$ cat config.mk
export PLATFORM = ihp-sg13g2
export DESIGN_NAME = reload_sequencer_flat
export DESIGN_NICKNAME = d
export VERILOG_FILES = /design/src/rtl/reload_sequencer_if.sv /design/src/rtl/reload_sequencer.sv /design/src/flat_wrapper.sv
export SDC_FILE = /design/constraint.sdc
export NUM_CORES = 1
export LEC_CHECK = 0
export BUFFER_PORTS_ARGS = -buffer_cell sg13g2_buf_2
export CAP_MARGIN = 25
export CORE_AREA = 20 20 99 102
export CTS_BUF_LIST = sg13g2_buf_16
export DETAILED_ROUTE_END_ITERATION = 16
export DIE_AREA = 0 0 119 122
export PLACE_DENSITY = 0.71
export REMOVE_ABC_BUFFERS = 1
export SKIP_LAST_GASP = 1
export SLEW_MARGIN = 10
export SYNTH_ARGS = -nofsm -noshare
export SYNTH_HDL_FRONTEND = slang
export SYNTH_SLANG_ARGS = --single-unit
$ cat constraint.sdc
create_clock -name clk -period 2 [get_ports clk]
set_clock_uncertainty 0.15 [all_clocks]
set_input_delay 0.2 -clock clk [delete_from_list [all_inputs] [get_ports clk]]
set_output_delay 0.2 -clock clk [all_outputs]
set_load 0.01 [all_outputs]
$ cat src/rtl/reload_sequencer_if.sv
// Reload sequencer bus: table write port, run control, timer link
// and sequencing status outputs.
interface reload_sequencer_if;
    logic       wr_en;
    logic [1:0] wr_addr;
    logic [3:0] wr_data;
    logic [1:0] len;
    logic       start;
    logic       stop;
    logic [3:0] q_in;
    logic [3:0] d_out;
    logic [1:0] slot;
    logic       running;
    logic       epoch_done;
    logic [7:0] epochs;

    modport master (
        output wr_en,
        output wr_addr,
        output wr_data,
        output len,
        output start,
        output stop,
        output q_in,
        input  d_out,
        input  slot,
        input  running,
        input  epoch_done,
        input  epochs
    );

    modport slave (
        input  wr_en,
        input  wr_addr,
        input  wr_data,
        input  len,
        input  start,
        input  stop,
        input  q_in,
        output d_out,
        output slot,
        output running,
        output epoch_done,
        output epochs
    );
endinterface

$ cat src/rtl/reload_sequencer.sv
// Steps a countdown timer through a 4-entry reload table, one entry
// per timer expiry, counting completed passes through the table.
module reload_sequencer (
    input  logic              clk,
    input  logic              reset,
    reload_sequencer_if.slave bus
);
    typedef enum logic {
        IDLE = 1'b0,
        RUN  = 1'b1
    } state_t;

    state_t     state;
    logic [1:0] slot_r;
    logic [1:0] len_r;
    logic [3:0] tbl [4];
    logic [7:0] epochs_r;
    logic       done_r;
    logic       reload;
    logic       wrap;

    // The timer reloads from d_out on the same edge it reads zero.
    assign reload = (state == RUN) && !bus.stop
                    && (bus.q_in == 4'h0);
    assign wrap   = (slot_r == len_r);

    always_ff @(posedge clk) begin
        if (reset) begin
            state    <= IDLE;
            slot_r   <= 2'd0;
            len_r    <= 2'd0;
            epochs_r <= 8'h00;
            done_r   <= 1'b0;
            for (int i = 0; i < 4; i++) begin
                tbl[i] <= 4'h0;
            end
        end else begin
            if (bus.wr_en) begin
                tbl[bus.wr_addr] <= bus.wr_data;
            end
            done_r <= 1'b0;
            case (state)
                IDLE: begin
                    if (bus.start && !bus.stop) begin
                        state    <= RUN;
                        slot_r   <= 2'd0;
                        len_r    <= bus.len;
                        epochs_r <= 8'h00;
                    end
                end
                RUN: begin
                    if (bus.stop) begin
                        state  <= IDLE;
                        slot_r <= 2'd0;
                    end else if (reload) begin
                        slot_r <= wrap ? 2'd0 : slot_r + 2'd1;
                        if (wrap) begin
                            done_r <= 1'b1;
                            if (epochs_r != 8'hFF) begin
                                epochs_r <= epochs_r + 8'd1;
                            end
                        end
                    end
                end
                default: state <= IDLE;
            endcase
        end
    end

    // Parking at zero in IDLE keeps the attached timer at rest.
    assign bus.d_out      = (state == RUN) ? tbl[slot_r] : 4'h0;
    assign bus.slot       = slot_r;
    assign bus.running    = (state == RUN);
    assign bus.epoch_done = done_r;
    assign bus.epochs     = epochs_r;
endmodule

$ cat src/flat_wrapper.sv
// flat-port wrapper written by rule: the top's interface ports become plain ports
module reload_sequencer_flat 
  (clk, reset, bus_wr_en, bus_wr_addr, bus_wr_data, bus_len, bus_start, bus_stop, bus_q_in, bus_d_out, bus_slot, bus_running, bus_epoch_done, bus_epochs);
  reload_sequencer_if bus_i ();
  input  logic clk;
  input  logic reset;
  input wire logic [$bits(bus_i.wr_en)-1:0] bus_wr_en;
  input wire logic [$bits(bus_i.wr_addr)-1:0] bus_wr_addr;
  input wire logic [$bits(bus_i.wr_data)-1:0] bus_wr_data;
  input wire logic [$bits(bus_i.len)-1:0] bus_len;
  input wire logic [$bits(bus_i.start)-1:0] bus_start;
  input wire logic [$bits(bus_i.stop)-1:0] bus_stop;
  input wire logic [$bits(bus_i.q_in)-1:0] bus_q_in;
  output wire logic [$bits(bus_i.d_out)-1:0] bus_d_out;
  output wire logic [$bits(bus_i.slot)-1:0] bus_slot;
  output wire logic [$bits(bus_i.running)-1:0] bus_running;
  output wire logic [$bits(bus_i.epoch_done)-1:0] bus_epoch_done;
  output wire logic [$bits(bus_i.epochs)-1:0] bus_epochs;
  assign bus_i.wr_en = bus_wr_en;
  assign bus_i.wr_addr = bus_wr_addr;
  assign bus_i.wr_data = bus_wr_data;
  assign bus_i.len = bus_len;
  assign bus_i.start = bus_start;
  assign bus_i.stop = bus_stop;
  assign bus_i.q_in = bus_q_in;
  assign bus_d_out = bus_i.d_out;
  assign bus_slot = bus_i.slot;
  assign bus_running = bus_i.running;
  assign bus_epoch_done = bus_i.epoch_done;
  assign bus_epochs = bus_i.epochs;
  reload_sequencer u_core (.clk(clk), .reset(reset), .bus(bus_i));
endmodule
# Word level (Yosys, flattened, before mapping)
# Memory sizes are Yosys's and may differ from the RTL's. A register that Yosys moved wholly into a read port is not among the register bits.
# Cells that the tools add are included.
[word_totals]
ff_bits = 14
ram_bits = 16
out_inout_bits = 16
wordCells = 54
memories = 1
[mem_list]
columns = ["name", "words", "width", "read_ports", "rd_ports_with_merged_regs", "wr", "line_no", "source"]
rows = [
  ["u_core.tbl", 4, 4, 1, 1, 4, "reload_sequencer.sv:16", "logic [3:0] tbl [4];"],
]
[op_classes]
n_addsub = 2
n_eq_ne = 8
mux = 26
n_bitwise = 2
n_reduce_logical = 10
[ops]
columns = ["op", "n"]
rows = [
  ["$mux 8", 5],
  ["$pmux 8 s2", 1],
  ["$mux 2", 7],
  ["$mux 1", 9],
  ["$add 8x1->8 const B", 1],
  ["$mux 4", 2],
  ["$ne 2x2->1 const B", 4],
  ["$ne 8x8->1 const B", 1],
  ["$reduce_or 4->1", 2],
  ["$reduce_and 5->1", 1],
  ["$logic_not 4->1", 1],
  ["$pmux 2 s2", 1],
  ["$reduce_and 2->1", 2],
  ["$logic_and 1x1->1", 3],
  ["$ne 3x3->1 const B", 1],
  ["$add 2x1->2 const B", 1],
  ["$eq 2x2->1", 1],
  ["$ne 2x1->1 const B", 1],
  ["$not 1->1", 2],
  ["$pmux 1 s2", 1],
  ["$logic_not 1->1", 1],
]

# Logic depth before layout (Yosys ltp)
# Gate-level depths: netlist of the first run.
[depth]
word_depth = 8
depth_mapped = 6

# Worst setup path after synthesis of the first run
# Ideal clock, no wire load.
[synth_timing]
kind = "input to register"
startpoint = "input bus_q_in[0]"
endpoint = "register u_core.epochs_r[5] (netlist: u_core.bus.epochs[5])"
setup_time_ns = 0.121
t_arrival_ns = 1.018
setup_slack_ns = 0.711
cell_stages = 6
path_cell_list = "or4_1 -> or4_1 -> buf_4 -> or2_2 -> or4_1 -> nand3_1"
[synth_via]
elab_chain_cells = 4
[synth_lines]
columns = ["item", "line_no", "source"]
rows = [
  ["from (decl)", "flat_wrapper.sv:13", "input wire logic [$bits(bus_i.q_in)-1:0] bus_q_in;"],
  ["$logic_not 4->1", "reload_sequencer.sv:24", "&& (bus.q_in == 4'h0);"],
  ["$logic_and 1x1->1", "reload_sequencer.sv:24", ""],
  ["$ne 2x2->1 (no source line)", "--", ""],
  ["$reduce_and 5->1 (no source line)", "--", ""],
  ["to (signal assigned)", "reload_sequencer.sv:60", "epochs_r <= epochs_r + 8'd1;"],
  ["to (decl)", "reload_sequencer.sv:17", "logic [7:0] epochs_r;"],
]
# Every way passes these cells.
# A chain may end at the register's enable or synchronous reset.

# Worst setup path in the final report of the first run
[layout_timing]
startpoint = "register u_core.epochs_r[1] (netlist: u_core.bus.epochs[1])"
endpoint = "register u_core.epochs_r[4] (netlist: u_core.bus.epochs[4])"
[layout_via]
elab_chain_cells = 6
[layout_lines]
columns = ["item", "line_no", "source"]
rows = [
  ["$add 8x1->8", "reload_sequencer.sv:60", ""],
  ["$mux 8", "reload_sequencer.sv:59", "if (epochs_r != 8'hFF) begin"],
  ["$mux 8", "reload_sequencer.sv:57", "if (wrap) begin"],
  ["$mux 8", "reload_sequencer.sv:55", "end else if (reload) begin"],
  ["$mux 8", "reload_sequencer.sv:52", "if (bus.stop) begin"],
  ["$pmux 8 s2", "reload_sequencer.sv:42", "case (state)"],
]
# Several ways; a longest one is shown, not always the timed one. The select of a mux whose other input is x is not followed.

==> results.json, run 1 <==
{
  "antenna_left": 0,
  "route.vias.total": 1301,
  "synth.distinct_cells": 26,
  "cts.htree.levels": 3,
  "grt_max_degree": 9,
  "fin_util": 0.663,
  "cts_made_buffers": 9,
  "root_buffer": "buf_16",
  "grt_pass1_vias": 1446,
  "postCtsSetupRepairBufs": 0,
  "dr.pass1.iters": 4,
  "required_ns": 1.88,
  "layout_common_cells": "32 x dfrbpq_1, 32 x tiehi, 32 x buf_2, 20 x a21oi_1, 15 x nand2_1",
  "peakVddDrop_mv": 1.96,
  "drv_cap": 0,
  "yosysSeqAreaShare": 0.517,
  "slew_headroom": 0.804,
  "crit_fanout": 7,
  "min_path_type": "in2reg",
  "n_antenna_cell": 0,
  "synth.cell_area_mm2": 0.00303,
  "overflow": 0,
  "setup-violations-final": 0,
  "insertion_delay_ns": 0.16,
  "postCtsHoldBufs": 0,
  "layout.nets": 264,
  "die_h_um": 122,
  "finalCritPeriodShare": 0.680,
  "cp.buffers_inverters": 0,
  "drive_gt1_frac": 0.176,
  "grt_pass1_wl_um": 8780,
  "drv_fanout": 0,
  "via_per_inst": 5.31,
  "io_buffers": 32,
  "start_util": 0.509,
  "die-area_mm2": 0.0145,
  "synth_warnings": 1,
  "dr_wl_metal3_um": 2450,
  "finalPower_w": 0.00183,
  "rsz0062_at_grt": "false",
  "drc_errors": 0,
  "chipWidth_um": 119,
  "cts_buffer_depth": 2,
  "cts_resized": 0,
  "synth.top_cell.area_share": 0.517,
  "routabilityCongestion": 0.520,
  "slowest_stage": "nand4_1",
  "first_iter_violations": 49,
  "clk_pin_slew_ns": 0.02,
  "worstMarginPinSlew_ns": 0.492,
  "p_per_area_mw_per_mm2": 464,
  "placed_area_mm2": 0.00354,
  "tritoncts": "done",
  "routedWlPerCell_um": 22.1,
  "path_cells": "nand4_1 -> nor3_2 -> or2_2 -> nand3_1 -> a21oi_1",
  "p_leak_nw": 148,
  "syn_avg_cell_area_um2": 17.5,
  "finalSetupTns_ns": 0,
  "synth_top_cell_by_area": "dfrbpq_1",
  "hold_violations": 0,
  "worstSetupPathType": "reg2reg",
  "yosys-top-cells-area": "dfrbpq_1 52%, a21oi_1 6.0%, mux2_1 5.4%",
  "fill_cells": 305,
  "rows": 20,
  "cp-start-kind": "flop",
  "max_freq_mhz": 736,
  "antenna_found_initial": 0,
  "dp_hpwl_um": 4160,
  "drv_slew": 0,
  "metal2_length_um": 2860,
  "n_tap_cell": 0,
  "status": "completed",
  "cp_data_arrival_time_ns": 1.24,
  "finalCriticalPeriod_ns": 1.36,
  "slowest_delay_ns": 0.31,
  "ys_ff_latch": 32,
  "io_pins": 33,
  "final_area_mm2": 0.00394,
  "gr-usage-all-layers": 0.0569,
  "wl_um": 5400,
  "syn-instance-count": 173,
  "dr_wl_metal4_um": 98,
  "coreArea_mm2": 0.00595,
  "end_kind": "flop",
  "synthFlopType": "dfrbpq_1",
  "cts.sinks": 32,
  "crit_family": "simple AND/OR/NAND/NOR gates",
  "rrSetupSlack_ns": 0.64,
  "syn2layout_area_growth_pct": 30.2
}
layer usage:
layer   vias up  part of all wire  GRT usage
Metal1      740                 -          -
Metal2      547              0.53      0.142
Metal3       14              0.45     0.0930
Metal4        0             0.018          0
Metal5        -                 0          0
flip-flops by register name, summed over array words and instances (netlist names), named ones only:
| register | cells |
|---|---|
| u_core.tbl | 16 |
| u_core.bus.epochs | 8 |
| u_core.bus.slot | 2 |
| u_core.len_r | 2 |
| u_core.bus.epoch_done | 1 |
| u_core.bus.running | 1 |
power by group:
group / internal, W / switching [W]
Clock: 0.000651 / 0.000220
Sequential: 0.000885 / 0.00000454
Combinational: 0.0000325 / 0.0000366
area by class of cell:
type / count / area [µm²] / area share
clock buffers: 9 / 408 / 0.103
tie cells: 32 / 232 / 0.0589
multi-input cells: 127 / 1360 / 0.345
inverters: 6 / 32.7 / 0.00828
repair buffers: 39 / 341 / 0.0865
flip-flops and latches: 32 / 1570 / 0.397
worst register-to-register path, delay by kind of cell (launching register included):
family / cells / stage delay [ns]
and+or+nand+nor: 4 / 0.75
AOI/OAI and AO/OA: 1 / 0.08
DFF: 1 / 0.25
cell usage after synthesis (2+ instances only):
| cell type | n |
|---|---|
| xor2_1 | 2 |
| or2_1 | 2 |
| o21ai_1 | 7 |
| nand3_1 | 7 |
| and2_1 | 9 |
| inv_1 | 6 |
| nor2b_1 | 11 |
| buf_1 | 5 |
| or4_1 | 4 |
| nand2b_1 | 12 |
| nand2_1 | 15 |
| a21oi_1 | 20 |
| mux4_1 | 4 |
| mux2_1 | 9 |
| nor4_1 | 2 |
| nor3_1 | 5 |
| nor2_1 | 10 |
| nand4_1 | 4 |
| dfrbpq_1 | 32 |
kinds of logic after synthesis:
group	count (synthesis)	synth area share
XOR/XNOR	2	0.00958
AND/OR/NAND/NOR	84	0.252
buffers and inverters	13	0.0305
multiplexers	13	0.104
other	1	0.00240
AO/OA/AOI/OAI	28	0.0844
flip-flops	32	0.517
final timing paths:
check,from,end,cells past startpoint
max,u_core.bus.epochs[1],u_core.bus.epochs[4],5
max reg2reg,u_core.bus.epochs[1],u_core.bus.epochs[4],5
min,bus_stop,u_core.bus.running,2
min reg2reg,u_core.tbl[0][2],u_core.tbl[0][2],2
metrics by stage:
stage	setup WS, ns	hold WS, ns	std cells
after floorplan	0.671	0.103	197
final	0.641	0.0474	245
after global placement	0.597	0.143	236
after CTS	0.649	0.0410	245
after detailed placement	0.562	0.148	236
after global routing	0.532	0.0493	245
(Power assumes the default switching activity.)
==> inputs of run 2 (changes only) <==
--- a/config.mk
+++ b/config.mk
@@ -11,7 +11,7 @@
 export CTS_BUF_LIST = sg13g2_buf_16
 export DETAILED_ROUTE_END_ITERATION = 16
 export DIE_AREA = 0 0 119 122
-export PLACE_DENSITY = 0.71
+export PLACE_DENSITY = 0.74
 export REMOVE_ABC_BUFFERS = 1
 export SKIP_LAST_GASP = 1
 export SLEW_MARGIN = 10
==> constraint.sdc (replaced) <==
create_clock -name clk -period 1.2 [get_ports clk]
set_clock_uncertainty 0.15 [all_clocks]
set_input_delay 0.12 -clock clk [delete_from_list [all_inputs] [get_ports clk]]
set_output_delay 0.12 -clock clk [all_outputs]
set_load 0.01 [all_outputs]
==> results.json, run 2 (synthesized netlist as in run 1, its figures left out) <==
{
  "status": "finished, violations left",
  "violations": "negative setup slack",
  "io_pins": 33,
  "p_per_area_mw_per_mm2": 719,
  "drv_fanout": 0,
  "peakVddDrop_mv": 7.37,
  "tritoncts": "done",
  "grt_pass1_wl_um": 9360,
  "multi_input_area_mm2": 0.00139,
  "dp_hpwl_um": 4350,
  "p_sw_w": 0.000442,
  "drc_errors": 0,
  "layout.nets": 295,
  "r2r_end": "u_core.bus.epochs[3]",
  "rsz0062_at_grt": "true",
  "regMostFlops": "u_core.tbl",
  "swShare": 0.144,
  "grt_max_degree": 9,
  "whs_ns": 0.00976,
  "drive_gt1_frac": 0.214,
  "placed_area_mm2": 0.00373,
  "route.vias.total": 1387,
  "chipWidth_um": 119,
  "setup-violations-final": 2,
  "die-area_mm2": 0.0145,
  "cp_data_arrival_time_ns": 1.10,
  "coreArea_mm2": 0.00595,
  "hold_start": "bus_wr_data[2]",
  "rows": 20,
  "pwr-share-clk": 0.474,
  "max_freq_mhz": 817,
  "ff_latch_area_mm2": 0.00157,
  "p_leak_nw": 134,
  "crit_fanout": 4,
  "worstSetupPathType": "reg2reg",
  "antenna_left": 0,
  "n_antenna_cell": 0,
  "pre_cts_ws_ns": -0.0934,
  "root_buffer": "buf_16",
  "pwr-share-comb": 0.043,
  "grt_pass1_vias": 1538,
  "drv_cap": 0,
  "gr-usage-all-layers": 0.0602,
  "hold_path_end": "u_core.tbl[1][2]",
  "reg2reg_depth": 6,
  "hold_violations": 0,
  "wl_um": 5740,
  "cp-start-kind": "flop",
  "antenna_found_initial": 0,
  "final_common_cell": "buf_2",
  "slowest_stage": "or4_1",
  "final_area_mm2": 0.00427,
  "die_h_um": 122,
  "overflow": 0,
  "path_cells": "xor2_1 -> or4_1 -> buf_2 -> nor4_2 -> nor2_1 -> a21oi_1",
  "intPower_w": 0.00263,
  "syn2layout_area_growth_pct": 41.0,
  "seqPwrFrac": 0.483,
  "cts_made_buffers": 9,
  "worstMarginPinSlew_ns": 0.257,
  "insertion_delay_ns": 0.16,
  "n_tap_cell": 0,
  "slowest_delay_ns": 0.26,
  "clk_pin_slew_ns": 0.02,
  "cts.htree.levels": 3,
  "routabilityCongestion": 0.531,
  "routedWlPerCell_um": 20.8,
  "via_per_inst": 5.03,
  "min_path_type": "in2reg",
  "cts_buffer_depth": 2,
  "slew_headroom": 0.897,
  "required_ns": 1.08,
  "finalCriticalPeriod_ns": 1.22,
  "fill_cells": 279,
  "io_buffers": 32,
  "drv_slew": 0,
  "largest_reg_flops": 16,
  "setup_ws_ns": -0.0239,
  "reg2reg_from": "u_core.bus.slot[1]",
  "start_util": 0.509,
  "cts.sinks": 32,
  "min_path_cells": 3,
  "finalCritPeriodShare": 1.02,
  "dr.pass1.iters": 4,
  "first_iter_violations": 86,
  "end_kind": "flop",
  "rrSetupSlack_ns": -0.02,
  "layout_common_cells": "39 x buf_2, 32 x tiehi, 29 x dfrbpq_1, 25 x buf_1, 20 x a21oi_1"
}
[run 2: cell count changes in the layout (fill, tap and decap cells not counted), sizes merged]
| cell | delta |
|---|---|
| dlygate4sd3 | +4 |
| buf | +27 |
[run 2: worst max-delay path by stage]
stage | start | end | slack [ns] | depth (start not counted)
after floorplan | u_core.bus.running | u_core.bus.epochs[5] | -0.13 | 5
after global routing | u_core.bus.slot[1] | u_core.bus.epochs[3] | -0.10 | 6
final | u_core.bus.slot[1] | u_core.bus.epochs[3] | -0.02 | 6
after global placement | bus_q_in[0] | u_core.bus.epochs[3] | -0.04 | 7
after detailed placement | bus_q_in[0] | u_core.bus.epochs[3] | -0.09 | 7
after CTS | u_core.bus.slot[1] | u_core.bus.epochs[2] | 0.002 | 6
[run 2: worst max-delay path: cells and delay by family, from the launching register on]
kind,cells,cell delay (ns)
simple gates,3,0.46
xor+xnor,1,0.11
flops,1,0.18
buf+inv,1,0.12
compound gates,1,0.07
[run 2: power by group through the flow]
| stage | clock network [W] | registers [W] | logic (W) |
|---|---|---|---|
| 3_5_place_dp | 0 | 0.00149 | 0.000120 |
| 4_1_cts | 0.00148 | 0.00148 | 0.000129 |
| 6_report | 0.00146 | 0.00148 | 0.000133 |
| 2_1_floorplan | 0 | 0.00149 | 0.0000638 |
| 3_3_place_gp | 0 | 0.00149 | 0.000118 |
| 5_1_grt | 0.00151 | 0.00148 | 0.000148 |
[run 2: layer usage]
layer | vias to the layer above | wire, µm | global-route usage
Metal1 | 805 | - | -
Metal2 | 564 | 3320 | 0.161
Metal3 | 16 | 2330 | 0.0903
Metal4 | 2 | 92 | 0
Metal5 | - | 7 | 0
[run 2: repair_timing]
action	in CTS	in global routing
endpoints found under the hold margin	6	0
pin swaps	2	4
resized for setup	3	9
gates cloned	0	0
setup endpoints to repair	8	12
setup buffers	1	1
hold buffers	4	0
[run 2: layout make-up]
cell class                      count  share of cell area
Timing Repair Buffer               70               0.149
Sequential cell                    32               0.368
Inverter                            6             0.00764
Clock buffer                        9              0.0955
Multi-Input combinational cell    127               0.325
Tie cell                           32              0.0544
[run 2: per-stage QoR]
stage               power, W   util  setup TNS, ns  cells
detailed placement   0.00161  0.626         -0.261    261
global placement     0.00161  0.626         -0.170    261
CTS                  0.00309  0.710              0    275
global route         0.00314  0.718         -0.572    276
finish               0.00307  0.718        -0.0430    276
floorplan            0.00156      -         -0.230    197
==> inputs of run 3 (changes only) <==
--- a/config.mk
+++ b/config.mk
@@ -7,11 +7,11 @@
 export LEC_CHECK = 0
 export BUFFER_PORTS_ARGS = -buffer_cell sg13g2_buf_2
 export CAP_MARGIN = 25
-export CORE_AREA = 20 20 99 102
+export CORE_AREA = 20 20 132 135
 export CTS_BUF_LIST = sg13g2_buf_16
 export DETAILED_ROUTE_END_ITERATION = 16
-export DIE_AREA = 0 0 119 122
-export PLACE_DENSITY = 0.74
+export DIE_AREA = 0 0 152 155
+export PLACE_DENSITY = 0.41
 export REMOVE_ABC_BUFFERS = 1
 export SKIP_LAST_GASP = 1
 export SLEW_MARGIN = 10
==> results.json, run 3 (synthesized netlist as in run 1, its figures left out) <==
{
  "pwr-share-comb": 0.046,
  "dr.pass1.iters": 4,
  "overflow": 0,
  "seqPwrFrac": 0.479,
  "worstMarginPinSlew_ns": 0.165,
  "min_path_cells": 3,
  "first_iter_violations": 44,
  "end_kind": "flop",
  "start_util": 0.247,
  "layout.nets": 307,
  "gr-usage-all-layers": 0.0400,
  "violations": "negative setup slack",
  "dp_hpwl_um": 4870,
  "cts_made_buffers": 9,
  "coreArea_mm2": 0.0123,
  "grt_max_degree": 9,
  "final_common_cell": "buf_2",
  "n_tap_cell": 0,
  "chipWidth_um": 152,
  "pwr-share-clk": 0.475,
  "min_path_type": "in2reg",
  "status": "finished, violations left",
  "drv_slew": 0,
  "p_per_area_mw_per_mm2": 706,
  "reg2reg_depth": 6,
  "cp-start-kind": "flop",
  "hold_start": "bus_wr_data[0]",
  "rows": 29,
  "n_antenna_cell": 0,
  "hold_violations": 0,
  "die_h_um": 155,
  "drive_gt1_frac": 0.198,
  "via_per_inst": 5.13,
  "finalCritPeriodShare": 1.03,
  "antenna_found_initial": 0,
  "cts.sinks": 32,
  "root_buffer": "buf_16",
  "peakVddDrop_mv": 9.61,
  "finalPower_w": 0.00309,
  "cts.htree.levels": 3,
  "required_ns": 1.09,
  "p_sw_w": 0.000456,
  "routabilityCongestion": 0.498,
  "p_leak_nw": 514,
  "io_buffers": 32,
  "max_freq_mhz": 811,
  "syn2layout_area_growth_pct": 44.6,
  "wl_um": 6410,
  "setup_ws_ns": -0.0333,
  "rsz0062_at_grt": "true",
  "routedWlPerCell_um": 22.3,
  "setup-violations-final": 2,
  "worstSetupPathType": "reg2reg",
  "regMostFlops": "u_core.tbl",
  "cp_data_arrival_time_ns": 1.12,
  "placed_area_mm2": 0.00377,
  "tritoncts": "done",
  "slew_headroom": 0.934,
  "swShare": 0.147,
  "clk_pin_slew_ns": 0.02,
  "drc_errors": 0,
  "finalCriticalPeriod_ns": 1.23,
  "grt_pass1_wl_um": 10200,
  "crit_path_start": "u_core.len_r[1]",
  "layout_common_cells": "39 x buf_2, 34 x buf_1, 32 x tiehi, 30 x dfrbpq_1, 20 x a21oi_1",
  "cts_buffer_depth": 2,
  "die-area_mm2": 0.0236,
  "crit_fanout": 3,
  "grt_pass1_vias": 1642,
  "largest_reg_flops": 16,
  "route.vias.total": 1478,
  "antenna_left": 0,
  "intPower_w": 0.00264,
  "drv_cap": 0,
  "drv_fanout": 0,
  "insertion_delay_ns": 0.16,
  "reg2reg_from": "u_core.len_r[1]",
  "final_area_mm2": 0.00438,
  "io_pins": 33
}
run 3: cell type report:
cell class | count | area (µm²)
Multi-Input combinational cell | 127 | 1380
Timing Repair Buffer | 82 | 753
Fill cell | 813 | 7880
Inverter | 6 | 32.7
Clock buffer | 9 | 408
Tie cell | 32 | 232
Sequential cell | 32 | 1570
run 3: timing repair:
item,4_1_cts,5_1_grt
setup buffers,1,4
endpoints found under the hold margin,9,0
gates resized for setup,5,5
pin swaps,1,8
setup endpoints to repair,9,11
hold buffers,7,0
run 3: power by group through the flow:
stage                     clock, W  sequential, W  combinational, W
after CTS                  0.00150        0.00148          0.000143
after global placement           0        0.00149          0.000127
after detailed placement         0        0.00149          0.000127
after global routing       0.00154        0.00148          0.000162
final                      0.00147        0.00148          0.000144
after floorplan                  0        0.00149         0.0000638
run 3: worst max-delay path, cell delays in order, from the launching register on:
cell,delay [ns]
dfrbpq_2,0.18
xor2_1,0.12
or4_1,0.25
or2_2,0.15
buf_1,0.07
or4_1,0.15
nand3_1,0.04
run 3: worst paths after layout:
check	slack, ns	endpoint
min	0.02	u_core.tbl[1][0]
max reg2reg	-0.03	u_core.bus.epochs[5]
min reg2reg	0.15	u_core.tbl[1][0]
max	-0.03	u_core.bus.epochs[5]
run 3: routing by layer:
metal,vias to the layer above,part of all wire,wire length [µm],track usage
Metal5,-,0,0,0
Metal4,0,0.0039,25,0
Metal3,3,0.44,2800,0.0616
Metal2,644,0.56,3590,0.104
Metal1,831,-,-,-
run 3: metrics by stage:
| stage | worst slack (ns) | cells | TNS [ns] | hold slack [ns] | util |
|---|---|---|---|---|---|
| 2_1_floorplan | -0.129 | 197 | -0.230 | 0.0227 | - |
| 3_3_place_gp | -0.0362 | 267 | -0.119 | 0.142 | 0.308 |
| 3_5_place_dp | -0.0673 | 267 | -0.288 | 0.145 | 0.308 |
| 4_1_cts | -0.0133 | 284 | -0.0189 | 0.00379 | 0.353 |
| 5_1_grt | -0.114 | 288 | -0.769 | 0.0133 | 0.357 |
| 6_report | -0.0333 | 288 | -0.0374 | 0.0156 | 0.357 |
